[config.mk]
export PLATFORM = asap7
export DESIGN_NAME = data_memory_controller
export DESIGN_NICKNAME = d
export VERILOG_FILES = /design/src/rtl/data_memory_controller.sv
export SDC_FILE = /design/constraint.sdc
export NUM_CORES = 1
export LEC_CHECK = 0
export BUFFER_PORTS_ARGS = -buffer_cell BUFx2_ASAP7_75t_R
export CORE_ASPECT_RATIO = 1.4
export CORE_MARGIN = 2
export CORE_UTILIZATION = 50
export CORNER = BC
export CTS_BUF_LIST = BUFx2_ASAP7_75t_R
export CTS_CLUSTER_SIZE = 24
export DETAILED_ROUTE_END_ITERATION = 10
export PLACE_DENSITY_LB_ADDON = 0.05
export SKIP_LAST_GASP = 1
export SLEW_MARGIN = 30
export SYNTH_ARGS = -nofsm -noshare
export SYNTH_HDL_FRONTEND = slang
export SYNTH_SLANG_ARGS = --single-unit
[constraint.sdc]
# times in ps, capacitances in fF
create_clock -name clock -period 410 [get_ports clock]
set_input_delay 20.5 -clock clock [delete_from_list [all_inputs] [get_ports clock]]
set_output_delay 20.5 -clock clock [all_outputs]
set_load 2 [all_outputs]
[src/rtl/data_memory_controller.sv]
// Load/store controller between the core LSU and a synchronous byte-enabled RAM.
// Word-crossing accesses run as two RAM beats; RAM read latency is a parameter.
//
// state   | meaning
// IDLE    | req_ready high, waiting for a request
// LO      | first (or only) RAM beat strobed
// WAIT_LO | waiting for low-word read data, sampled on the last wait cycle
// HI      | second RAM beat of a word-crossing access
// WAIT_HI | waiting for high-word read data
// RESP    | one-cycle response pulse
module data_memory_controller #(
  parameter logic [31:0] DATA_BEGIN       = 32'h1001_0000,
  parameter logic [31:0] DATA_END         = 32'h1001_FFFF,
  parameter int          MEM_WORD_ADDR_W  = 15,
  parameter int          READ_LATENCY     = 1,
  parameter bit          ALLOW_MISALIGNED = 1'b1
) (
  input  logic                       clock,
  input  logic                       reset_n,
  input  logic                       req_valid,
  output logic                       req_ready,
  input  logic                       req_write,
  input  logic [2:0]                 req_format,
  input  logic [31:0]                req_address,
  input  logic [31:0]                req_wdata,
  output logic                       resp_valid,
  output logic [31:0]                resp_rdata,
  output logic                       resp_error,
  output logic                       mem_en,
  output logic                       mem_wren,
  output logic [MEM_WORD_ADDR_W-1:0] mem_address,
  output logic [3:0]                 mem_byteena,
  output logic [31:0]                mem_wdata,
  input  logic [31:0]                mem_rdata
);

  typedef enum logic [2:0] {
    IDLE    = 3'd0,
    LO      = 3'd1,
    WAIT_LO = 3'd2,
    HI      = 3'd3,
    WAIT_HI = 3'd4,
    RESP    = 3'd5
  } state_t;

  localparam logic [1:0] WAIT_INIT = 2'(READ_LATENCY - 1);

  state_t                     state;
  logic [MEM_WORD_ADDR_W-1:0] lo_addr;
  logic [7:0]                 be_q;
  logic [63:0]                wd_q;
  logic [1:0]                 off_q;
  logic [2:0]                 fmt_q;
  logic                       write_q;
  logic                       cross_q;
  logic [31:0]                lo_data;
  logic [1:0]                 wait_cnt;

  logic [2:0]  acc_size;
  logic [3:0]  acc_mask;
  logic [1:0]  acc_off;
  logic        acc_cross;
  logic [32:0] acc_last;
  logic        acc_fmt_err;
  logic        acc_range_err;
  logic        acc_err;
  logic [7:0]  acc_be;
  logic [63:0] acc_wd;

  always_comb begin
    acc_size = 3'd4;
    acc_mask = 4'b1111;
    case (req_format[1:0])
      2'b00: begin acc_size = 3'd1; acc_mask = 4'b0001; end
      2'b01: begin acc_size = 3'd2; acc_mask = 4'b0011; end
      default: begin acc_size = 3'd4; acc_mask = 4'b1111; end
    endcase
    acc_off       = req_address[1:0];
    acc_cross     = (({1'b0, acc_off}) + acc_size) > 3'd4;
    // 33-bit sum so an access straddling 2^32 cannot wrap back into range
    acc_last      = {1'b0, req_address} + {30'b0, acc_size} - 33'd1;
    acc_fmt_err   = (req_format[1:0] == 2'b11) || (req_format[2:1] == 2'b11) ||
                    (req_write && req_format[2]);
    acc_range_err = (req_address < DATA_BEGIN) || (acc_last > {1'b0, DATA_END});
    acc_err       = acc_fmt_err || acc_range_err || (acc_cross && !ALLOW_MISALIGNED);
    acc_be        = {4'b0, acc_mask} << acc_off;
    acc_wd        = {32'b0, req_wdata} << {acc_off, 3'b000};
  end

  function automatic logic [31:0] extend(input logic [63:0] both, input logic [1:0] off,
                                         input logic [2:0] fmt);
    logic [63:0] sh;
    sh = both >> {off, 3'b000};
    case (fmt)
      3'b000:  extend = {{24{sh[7]}}, sh[7:0]};
      3'b001:  extend = {{16{sh[15]}}, sh[15:0]};
      3'b100:  extend = {24'b0, sh[7:0]};
      3'b101:  extend = {16'b0, sh[15:0]};
      default: extend = sh[31:0];
    endcase
  endfunction

  always_ff @(posedge clock or negedge reset_n) begin
    if (!reset_n) begin
      state       <= IDLE;
      req_ready   <= 1'b1;
      resp_valid  <= 1'b0;
      resp_rdata  <= '0;
      resp_error  <= 1'b0;
      mem_en      <= 1'b0;
      mem_wren    <= 1'b0;
      mem_address <= '0;
      mem_byteena <= '0;
      mem_wdata   <= '0;
      lo_addr     <= '0;
      be_q        <= '0;
      wd_q        <= '0;
      off_q       <= '0;
      fmt_q       <= '0;
      write_q     <= 1'b0;
      cross_q     <= 1'b0;
      lo_data     <= '0;
      wait_cnt    <= '0;
    end else begin
      mem_en      <= 1'b0;
      mem_wren    <= 1'b0;
      mem_address <= '0;
      mem_byteena <= '0;
      mem_wdata   <= '0;
      resp_valid  <= 1'b0;
      resp_rdata  <= '0;
      resp_error  <= 1'b0;
      case (state)
        IDLE: begin
          if (req_valid && req_ready) begin
            req_ready <= 1'b0;
            lo_addr   <= req_address[MEM_WORD_ADDR_W+1:2];
            be_q      <= acc_be;
            wd_q      <= acc_wd;
            off_q     <= acc_off;
            fmt_q     <= req_format;
            write_q   <= req_write;
            cross_q   <= acc_cross;
            if (acc_err) begin
              state      <= RESP;
              resp_valid <= 1'b1;
              resp_error <= 1'b1;
            end else begin
              state       <= LO;
              mem_en      <= 1'b1;
              mem_wren    <= req_write;
              mem_address <= req_address[MEM_WORD_ADDR_W+1:2];
              mem_byteena <= acc_be[3:0];
              mem_wdata   <= acc_wd[31:0];
            end
          end
        end
        LO: begin
          if (!write_q) begin
            state    <= WAIT_LO;
            wait_cnt <= WAIT_INIT;
          end else if (cross_q) begin
            state       <= HI;
            mem_en      <= 1'b1;
            mem_wren    <= 1'b1;
            mem_address <= lo_addr + MEM_WORD_ADDR_W'(1);
            mem_byteena <= be_q[7:4];
            mem_wdata   <= wd_q[63:32];
          end else begin
            state      <= RESP;
            resp_valid <= 1'b1;
          end
        end
        WAIT_LO: begin
          if (wait_cnt == 2'd0) begin
            lo_data <= mem_rdata;
            if (cross_q) begin
              state       <= HI;
              mem_en      <= 1'b1;
              mem_address <= lo_addr + MEM_WORD_ADDR_W'(1);
              mem_byteena <= be_q[7:4];
            end else begin
              state      <= RESP;
              resp_valid <= 1'b1;
              resp_rdata <= extend({32'b0, mem_rdata}, off_q, fmt_q);
            end
          end else begin
            wait_cnt <= wait_cnt - 2'd1;
          end
        end
        HI: begin
          if (write_q) begin
            state      <= RESP;
            resp_valid <= 1'b1;
          end else begin
            state    <= WAIT_HI;
            wait_cnt <= WAIT_INIT;
          end
        end
        WAIT_HI: begin
          if (wait_cnt == 2'd0) begin
            state      <= RESP;
            resp_valid <= 1'b1;
            resp_rdata <= extend({mem_rdata, lo_data}, off_q, fmt_q);
          end else begin
            wait_cnt <= wait_cnt - 2'd1;
          end
        end
        RESP: begin
          state     <= IDLE;
          req_ready <= 1'b1;
        end
        default: begin
          state     <= IDLE;
          req_ready <= 1'b1;
        end
      endcase
    end
  end

endmodule

# Word-level counts from Yosys, hierarchy flattened

Cells that the tools add are included.

Register bits: 219
Input port bits: 103
Output and inout bits: 88
Word-level logic and storage cells: 122

$add $sub $neg: 5
Order comparisons: 3
Equality and inequality tests: 15
Shift-type cells: 4
Multiplexer cells: 56
Bitwise gates (word level): 1
Reduce and logical (&&, ||, !) cells: 19

Operators by type and width:

| kind                                                            | number |
|---|---|
| one-hot mux 32 bit (4 select lines)                             | 2 |
| 2-to-1 mux 32 bit                                               | 7 |
| one-hot mux 32 bit (2 select lines)                             | 2 |
| 2-to-1 mux 15 bit                                               | 5 |
| << shifter 32 x 5 -> 64 bit                                     | 1 |
| right shift 64 x 5 -> 32 bit                                    | 1 |
| one-hot mux 15 bit (3 select lines)                             | 1 |
| adder 32 x 3 -> 33 bit                                          | 1 |
| greater-than comparator 33 x 29 -> 1 bit, second input constant | 1 |
| subtractor 33 x 1 -> 33 bit, second input constant              | 1 |
| less-than comparator 32 x 29 -> 1 bit, second input constant    | 1 |
| right shift 32 x 5 -> 32 bit                                    | 1 |
| 2-to-1 mux 4 bit                                                | 5 |
| 2-to-1 mux 3 bit                                                | 6 |
| 2-to-1 mux 1 bit                                                | 17 |
| adder 15 x 1 -> 15 bit, second input constant                   | 1 |
| one-hot mux 3 bit (5 select lines)                              | 1 |
| one-hot mux 4 bit (3 select lines)                              | 1 |
| != test 2 bit, second input constant                            | 5 |
| == test 3 bit, second input constant                            | 3 |
| one-hot mux 4 bit (2 select lines)                              | 1 |
| << shifter 4 x 2 -> 8 bit                                       | 1 |
| == test 3 x 1 -> 1 bit, second input constant                   | 2 |
| == test 3 x 2 -> 1 bit, second input constant                   | 2 |
| 21 further kinds                                                | 34 |

# Longest topological paths before layout

Gate-level depths: netlist (run 1).

Word-level depth: 10
Gate-level depth with buffers: 14
Gate-level depth less buffers: 10

# Worst setup path after synthesis (run 1)

Ideal clock, no wire load.

Path kind: register to register
Start point: reg lo_addr[0]
End point: reg mem_address[14]
Library setup time: 14.8 ps
Data arrival time: 294.0 ps
Path slack: 101.2 ps
Stages on the path, launching flop included: 11
Period minus slack after synthesis: 308.8 ps
Cells stage by stage: DFFASRHQNx1 OR3x1 OR2x2 OR3x1 OR2x2 OR3x1 OR3x1 OR3x1 OR2x2 XOR2x2 AO22x1

Word-level cells in the longest chain between the ends: 4

Ends and longest elaborated chain:

| item                                        | RTL line | source |
|---|---|---|
| from (decl)                                 | 49       | `logic [MEM_WORD_ADDR_W-1:0] lo_addr;` |
| from (signal assigned)                      | 137      | `lo_addr <= req_address[MEM_WORD_ADDR_W+1:2];` |
| adder 15 x 1 -> 15 bit *                    | 166, 180 |  |
| 2-to-1 mux 15 bit *                         | 162, 177 |  |
| 2-to-1 mux 15 bit, on equally long branches | 175, 159 |  |
| one-hot mux 15 bit (3 select lines) *       | 133      | `case (state)` |
| to (signal assigned)                        | 152      | `mem_address <= req_address[MEM_WORD_ADDR_W+1:2];` |
| to (signal assigned)                        | 166      | `mem_address <= lo_addr + MEM_WORD_ADDR_W'(1);` |
| to (signal assigned)                        | 180      | `mem_address <= lo_addr + MEM_WORD_ADDR_W'(1);` |
| to (decl)                                   | 31       | `output logic [MEM_WORD_ADDR_W-1:0] mem_address,` |

Mark *: on every way between the ends. The rest lies on a longest branch, timed or not.
A chain may end at the register's enable or synchronous reset.

# Worst setup path in the final report (run 1)

Start point: reg off_q[0]
End point: reg resp_rdata[16]

Word-level cells in the longest chain between the ends: 5

Ends and longest elaborated chain:

| item                                  | RTL line | source |
|---|---|---|
| from (decl)                           | 52       | `logic [1:0] off_q;` |
| from (signal assigned)                | 140      | `off_q <= acc_off;` |
| right shift 32 x 5 -> 32 bit          | 93       | `sh = both >> {off, 3'b000};` |
| one-hot mux 32 bit (4 select lines)   | 94       | `case (fmt)` |
| 2-to-1 mux 32 bit                     | 177      | `if (cross_q) begin` |
| 2-to-1 mux 32 bit                     | 175      | `if (wait_cnt == 2'd0) begin` |
| one-hot mux 32 bit (2 select lines) * | 133      |  |
| to (signal assigned)                  | 185      | `resp_rdata <= extend({32'b0, mem_rdata}, off_q, fmt_q);` |
| to (signal assigned)                  | 204      | `resp_rdata <= extend({mem_rdata, lo_data}, off_q, fmt_q);` |
| to (decl)                             | 27       | `output logic [31:0] resp_rdata,` |

Marks and branches as above.

==> flow_summary_export.csv, run 1 <==
group,metric,value,unit
critical_path,ff2ff_path_depth,8,
critical_path,critical_path_class,"flip-flop to flip-flop",
power,leakage,105.0,nW
die,die-area,502.3,um2
cts,cts_resized,0,
detailed_routing,drc_errors,0,
detailed_routing,first_iter_violations,459,
timing,setup_viol,0,
detailed_routing,antenna_left,0,
yosys,synth_cell_types,40,
yosys,ys_top_cells_by_area,"DFFASRHQNx1, AO21x1, AO32x1, AND2x2, INVx1",
cts,cts_htree_levels,4,
timing,tns,0,ps
global_route,grt_pass1_vias,13030,
detailed_routing,wl_per_cell,2.382,um
place,routabilityCongestion,0.5797,
final_layout,layout_commonest_cell,"BUFx2",
global_route,grtUsageTotal,11.13,%
yosys,syn_area,168.6,um2
timing,period_share,85.32,%
timing,worst_slew_pin_slew,173.9,ps
timing,clock.fmax,2859,MHz
critical_path,max_stage_delay,57,ps
die,die_h,25.73,um
timing,hold_viol,0,
place,place_hpwl,3411,um
final_layout,area_delta_synth_final,24.44,%
place,io_buffer_count,190,
detailed_routing,totalWireLength,4817,um
critical_path,arrival,401,ps
final_layout,final_cell_mix,"BUFx2, AO21x1, DFFASRHQNx1, TIEHIx1, INVx1",
final_layout,final_nets,1954,
cts,cts_root_buffer,"BUFx2",
cts,cts_tree,"built",
status,status,"completed",
yosys,synth_top_area_share,38.89,%
cts,path_clk_slew,32,ps
timing,drv_slew,0,
yosys,synth_area_leader_cell,"DFFASRHQNx1",
critical_path,worst_setup_path_end_kind,"flip-flop",
cts,cts_buffers,17,
min_path,hold_class,"input pin to flip-flop",
detailed_routing,viasPerCell,7.269,
power,ir_drop,4.963,mV
critical_path,worst-path-stages,8,
die,core,329.4,um2
final_layout,diodes,0,
die,die_w,19.52,um
cts,clkLatencyLatePin,68,ps
global_route,grt_overflow,0,
yosys,seq_area_frac_synth,38.89,%
yosys,ys_warn_count,1,
critical_path,critPathLaunchType,"flip-flop",
timing,hold_ws,6.382,ps
global_route,grt_pass1_wl,7217,um
global_route,grt_max_degree,70,
timing,skew,7.232,ps
timing,relSlewSlack,45.64,%
die,rows,79,
power,p_per_area,14730,nW/um2
place,place_inst,1732,
timing,period_minus_slack,349.8,ps
critical_path,crit_path_max_fanout,69,
min_path,whs_path_depth,4,
critical_path,critPathRequiredTime,461,ps
die,initial_core_util,51.19,%
cts,cts.sinks,173,
critical_path,cpLargestDelayFamily,"compound AO/OA/AOI/OAI gates",
timing,rsz0062_at_grt,"no",
yosys,avgSynthCellArea,0.1292,um2
final_layout,fin_cells,2022,
critical_path,path_cells,"BUFx6f > OA211x2 > INVx1 > OA21x2 > AND4x1 > AO21x1 > AND3x1 > AO221x1",
final_layout,drive_gt1_share,38.20,%
flow_run,max-cap-violations,0,
yosys,syn-instance-count,1305,
yosys,synth_seq_cells,173,
detailed_routing,vias,14700,
cts,clock_path_buffers,2,
critical_path,critPathBufInv,2,
die,boundaryPins,191,
critical_path,crit_path_top_delay_cell,"OA211x2",
detailed_routing,firstDrtPassIters,5,
synthesized netlist by cell type:
| library cell | count |
|---|---|
| NAND2x1 | 62 |
| OA211x2 | 31 |
| BUFx6f | 4 |
| OAI21x1 | 33 |
| AOI211x1 | 4 |
| AO33x2 | 1 |
| BUFx3 | 11 |
| AND3x1 | 45 |
| OR2x2 | 7 |
| OR4x1 | 14 |
| OR5x1 | 8 |
| AO31x2 | 1 |
| OR3x1 | 25 |
| XNOR2x1 | 2 |
| AND3x2 | 1 |
| XNOR2x2 | 17 |
| AO21x1 | 191 |
| AND5x2 | 1 |
| AO22x2 | 1 |
| NAND3x1 | 4 |
| AND5x1 | 4 |
| AO22x1 | 18 |
| INVx1 | 171 |
| BUFx4f | 1 |
| OA22x2 | 6 |
| DFFASRHQNx1 | 173 |
| OA21x2 | 38 |
| XOR2x2 | 15 |
| AND2x2 | 88 |
| NOR3x1 | 5 |
| NOR2x1 | 80 |
| AOI21x1 | 22 |
| AOI22x1 | 2 |
| TIEHIx1 | 1 |
| AO221x1 | 19 |
| AND4x2 | 1 |
| OAI22x1 | 5 |
| AND4x1 | 23 |
| BUFx2 | 98 |
| AO32x1 | 72 |
cells by family after synthesis:
kind of cell,after synthesis,share of synthesized area (%)
compound gates,444,28.03
xor+xnor,34,3.251
buf+inv,285,9.657
flops,173,38.89
other cells,1,0.02594
simple gates,368,20.15
power by group:
part	internal, mW	switching [mW]
logic	0.896	0.889
registers	0.812	0.170
clock network	0.0842	0.241
tightest hold or removal path: stages:
cell,delay (ps)
BUFx2,11
BUFx2,20
BUFx2,18
AO21x1,15
flip-flops by register name (all words and copies together), names as in the netlist:
register	cells
state	3
resp_rdata	32
lo_addr	15
resp_valid	1
resp_error	1
off_q	2
be_q	3
lo_data	32
write_q	1
fmt_q	3
mem_en	1
req_ready	1
wait_cnt	2
mem_wren	1
wd_q	24
mem_byteena	4
mem_address	15
mem_wdata	32
final cells by class:
type	count	area, um2
inverter	171	7.494
sequential	173	65.58
clock inverter	13	1.312
tap	158	4.607
timing repair buffer	469	34.99
multi-input combinational	846	86.93
tie	173	7.567
fill	1954	119.6
clock buffer	19	1.385
through the flow:
step,setup slack (ps),util [%],power [mW],cell area [um2]
2_1_floorplan,101.2,-,2.359,176.2
3_3_place_gp,57.43,57.14,2.615,188.2
3_5_place_dp,55.29,57.14,2.624,188.2
4_1_cts,79.37,63.03,3.069,207.6
5_1_grt,67.73,63.71,3.192,209.9
6_report,60.20,63.71,3.092,209.9
metal layers:
layer	vias to the layer above	global-route usage (%)	part of all wire, %	wire length [um]
M1	5449	-	-	-
M2	8114	22.43	32	1563
M3	1022	24.80	54	2593
M4	113	3.592	10	498
M5	0	3.030	3.4	162
M6	0	0	0	0
M7	-	0	0	0
what timing repair did:
action,4_1_cts,5_1_grt
endpoints found under the hold margin,207,32
hold buffers,229,28
setup buffers,0,0
worst paths after layout:
path | end | from | slack, ps
min | lo_addr[8]$_DFFE_PN0P_ | req_address[10] | 6
max | resp_rdata[16]$_DFF_PN0_ | off_q[0]$_DFFE_PN0P_ | 60
min in group asynchronous | lo_data[15]$_DFFE_PN0P_ | reset_n | 8
max in group asynchronous | resp_valid$_DFF_PN0_ | reset_n | 329
max reg2reg | resp_rdata[16]$_DFF_PN0_ | off_q[0]$_DFFE_PN0P_ | 60
min reg2reg | mem_byteena[2]$_DFF_PN0_ | be_q[6]$_DFFE_PN0P_ | 44
No activity file was read; power rests on OpenSTA's default activity.
==> inputs of run 2 (changes only) <==
- CELL_PAD_IN_SITES_DETAIL_PLACEMENT: unset -> 2
- CELL_PAD_IN_SITES_GLOBAL_PLACEMENT: unset -> 2
- CORE_UTILIZATION: 50 -> 39
==> run 2 against run 1 <==
Compared with the run above: combinational power up 2%; via count up 1.0%; utilization down 14 points; sequential power about the same; power up 1.4%; maximum frequency up 4.1%; cell count up 0.84%; non-clock buffer count down 4; register-to-register slack better by 14 ps; global-route usage about the same; sequential share of layout area down 0.14 points; critical path type unchanged.
==> flow_summary_export.csv, run 2 (synthesized netlist as in run 1, its figures left out) <==
group,metric,value,unit
detailed_routing,viasPerCell,7.283,
timing,rsz0062_at_grt,"no",
cts,postCtsSetupBuffers,0,
timing,worst_slew_pin_slew,165.0,ps
die,core,425.2,um2
cts,clkLatencyLatePin,68,ps
power,switching_share,42.68,%
final_layout,area_delta_synth_final,25.00,%
min_path,hold_class,"input pin to flip-flop",
final_layout,final_nets,1950,
timing,skew,7.883,ps
critical_path,critPathLaunchType,"flip-flop",
global_route,grtUsageTotal,11.11,%
timing,tns,0,ps
cts,cts_resized,0,
timing,period_share,81.92,%
timing,relSlewSlack,48.45,%
critical_path,timing.rr.start,"lo_addr[0]$_DFFE_PN0P_",
die,initial_core_util,39.67,%
critical_path,arrival,388,ps
place,pre_cts_slack,56.16,ps
timing,setup_viol,0,
cts,cts_buffers,17,
critical_path,timing.rr.end,"mem_address[14]$_DFF_PN0_",
timing,drv_slew,0,
place,io_buffer_count,190,
detailed_routing,wl_per_cell,2.856,um
power,combPwrFrac,58.2,%
critical_path,crit_path_max_fanout,5,
place,place_hpwl,3954,um
critical_path,crit_start,"lo_addr[0]$_DFFE_PN0P_",
cts,cts_htree_levels,4,
cts,cts_tree,"built",
critical_path,ff2ff_path_depth,10,
cts,cts.sinks,173,
critical_path,cp-endpoint,"mem_address[14]$_DFF_PN0_",
critical_path,r2r_slack,74,ps
place,dpl_cell_area,189.1,um2
min_path,holdCritStartpoint,"req_wdata[7]",
detailed_routing,vias,14850,
timing,clock.fmax,2977,MHz
cts,cts_root_buffer,"BUFx2",
detailed_routing,firstDrtPassIters,4,
power,leakage,105.3,nW
die,die_h,28.60,um
timing,hold_viol,0,
power,ir_drop,3.424,mV
place,routabilityCongestion,0.5705,
power,p_per_area,14880,nW/um2
critical_path,critical_path_class,"flip-flop to flip-flop",
power,switchingPower,1.339,mW
place,place_inst,1756,
die,rows,90,
timing,setup_slack,74.12,ps
global_route,grt_pass1_vias,14200,
cts,path_clk_slew,33,ps
power,clkPwrFrac,10.5,%
global_route,grt_max_degree,70,
global_route,grt_pass1_wl,8536,um
final_layout,fin_cells,2039,
power,intPower,1.798,mW
cts,cts-hold-fix-buffers,240,
power,sequentialPowerShare,31.3,%
cts,clock_path_buffers,2,
status,status,"completed",
critical_path,critPathRequiredTime,462,ps
critical_path,worst_setup_path_end_kind,"flip-flop",
timing,period_minus_slack,335.9,ps
detailed_routing,drc_errors,0,
final_layout,final_cell_area,210.8,um2
die,die_w,21.57,um
die,die-area,617.1,um2
flow_run,max-cap-violations,0,
detailed_routing,totalWireLength,5823,um
detailed_routing,antenna_left,0,
final_layout,drive_gt1_share,38.03,%
final_layout,final_cell_mix,"BUFx2, AO21x1, DFFASRHQNx1, TIEHIx1, INVx1",
final_layout,diodes,0,
detailed_routing,first_iter_violations,474,
final_layout,layout_commonest_cell,"BUFx2",
die,boundaryPins,191,
final_layout,reg_top3,"lo_data: 32 flops, mem_wdata: 32 flops, resp_rdata: 32 flops",
global_route,grt_overflow,0,
-- run 2: routing by layer --
metal / routed length, um / global-route usage [%] / vias to the layer above / part of all wire, %
M5: 155 / 2.462 / 0 / 2.7
M3: 3184 / 25.68 / 824 / 55
M7: 0 / 0 / - / 0
M6: 0 / 0 / 0 / 0
M1: - / - / 5439 / -
M2: 2003 / 21.97 / 8478 / 34
M4: 480 / 3.253 / 109 / 8.2
-- run 2: worst max-delay path, cell delays in order (launching register included) --
cell         delay (ps)
DFFASRHQNx1          62
OR3x1                32
OR2x2                23
OR3x1                27
OR2x2                23
OR3x1                30
OR3x1                33
OR3x1                29
OR2x2                20
XOR2x2               25
AO22x1               16
-- run 2: worst min path at each step --
stage                                    endpoint  slack, ps  cells after the start
after floorplan             req_ready$_DFFE_PN1P_         -5                      0
after global placement       wd_q[53]$_DFFE_PN0P_         37                      2
after detailed placement     wd_q[53]$_DFFE_PN0P_         37                      2
after CTS                  lo_data[8]$_DFFE_PN0P_       0.06                      5
after global routing      lo_data[19]$_DFFE_PN0P_       -0.9                      5
final                     mem_wdata[31]$_DFF_PN0_          7                      6
-- run 2: final cells by class --
class	instances	area, um2
clock buffers	18	1.312
inverters	171	7.494
tie cells	173	7.567
repair buffers	465	34.92
flip-flops and latches	173	65.58
multi-input cells	846	86.93
fillers	3028	214.3
well taps	180	5.249
clock inverters	13	1.764
-- run 2: power groups by stage --
| stage | clock (mW) | sequential [mW] | combinational [mW] |
|---|---|---|---|
| finish | 0.329 | 0.982 | 1.83 |
| global route | 0.353 | 0.995 | 1.90 |
| CTS | 0.336 | 0.980 | 1.80 |
| detailed placement | 0 | 0.997 | 1.65 |
| global placement | 0 | 0.993 | 1.65 |
| floorplan | 0 | 0.960 | 1.40 |
-- run 2: stage by stage --
step	total power [mW]	utilization, %	hold slack (ps)
2_1_floorplan	2.359	-	-5.292
6_report	3.136	49.59	6.750
4_1_cts	3.119	49.32	0.06119
3_3_place_gp	2.639	44.45	37.20
5_1_grt	3.245	49.59	-0.8563
3_5_place_dp	2.651	44.48	37.35
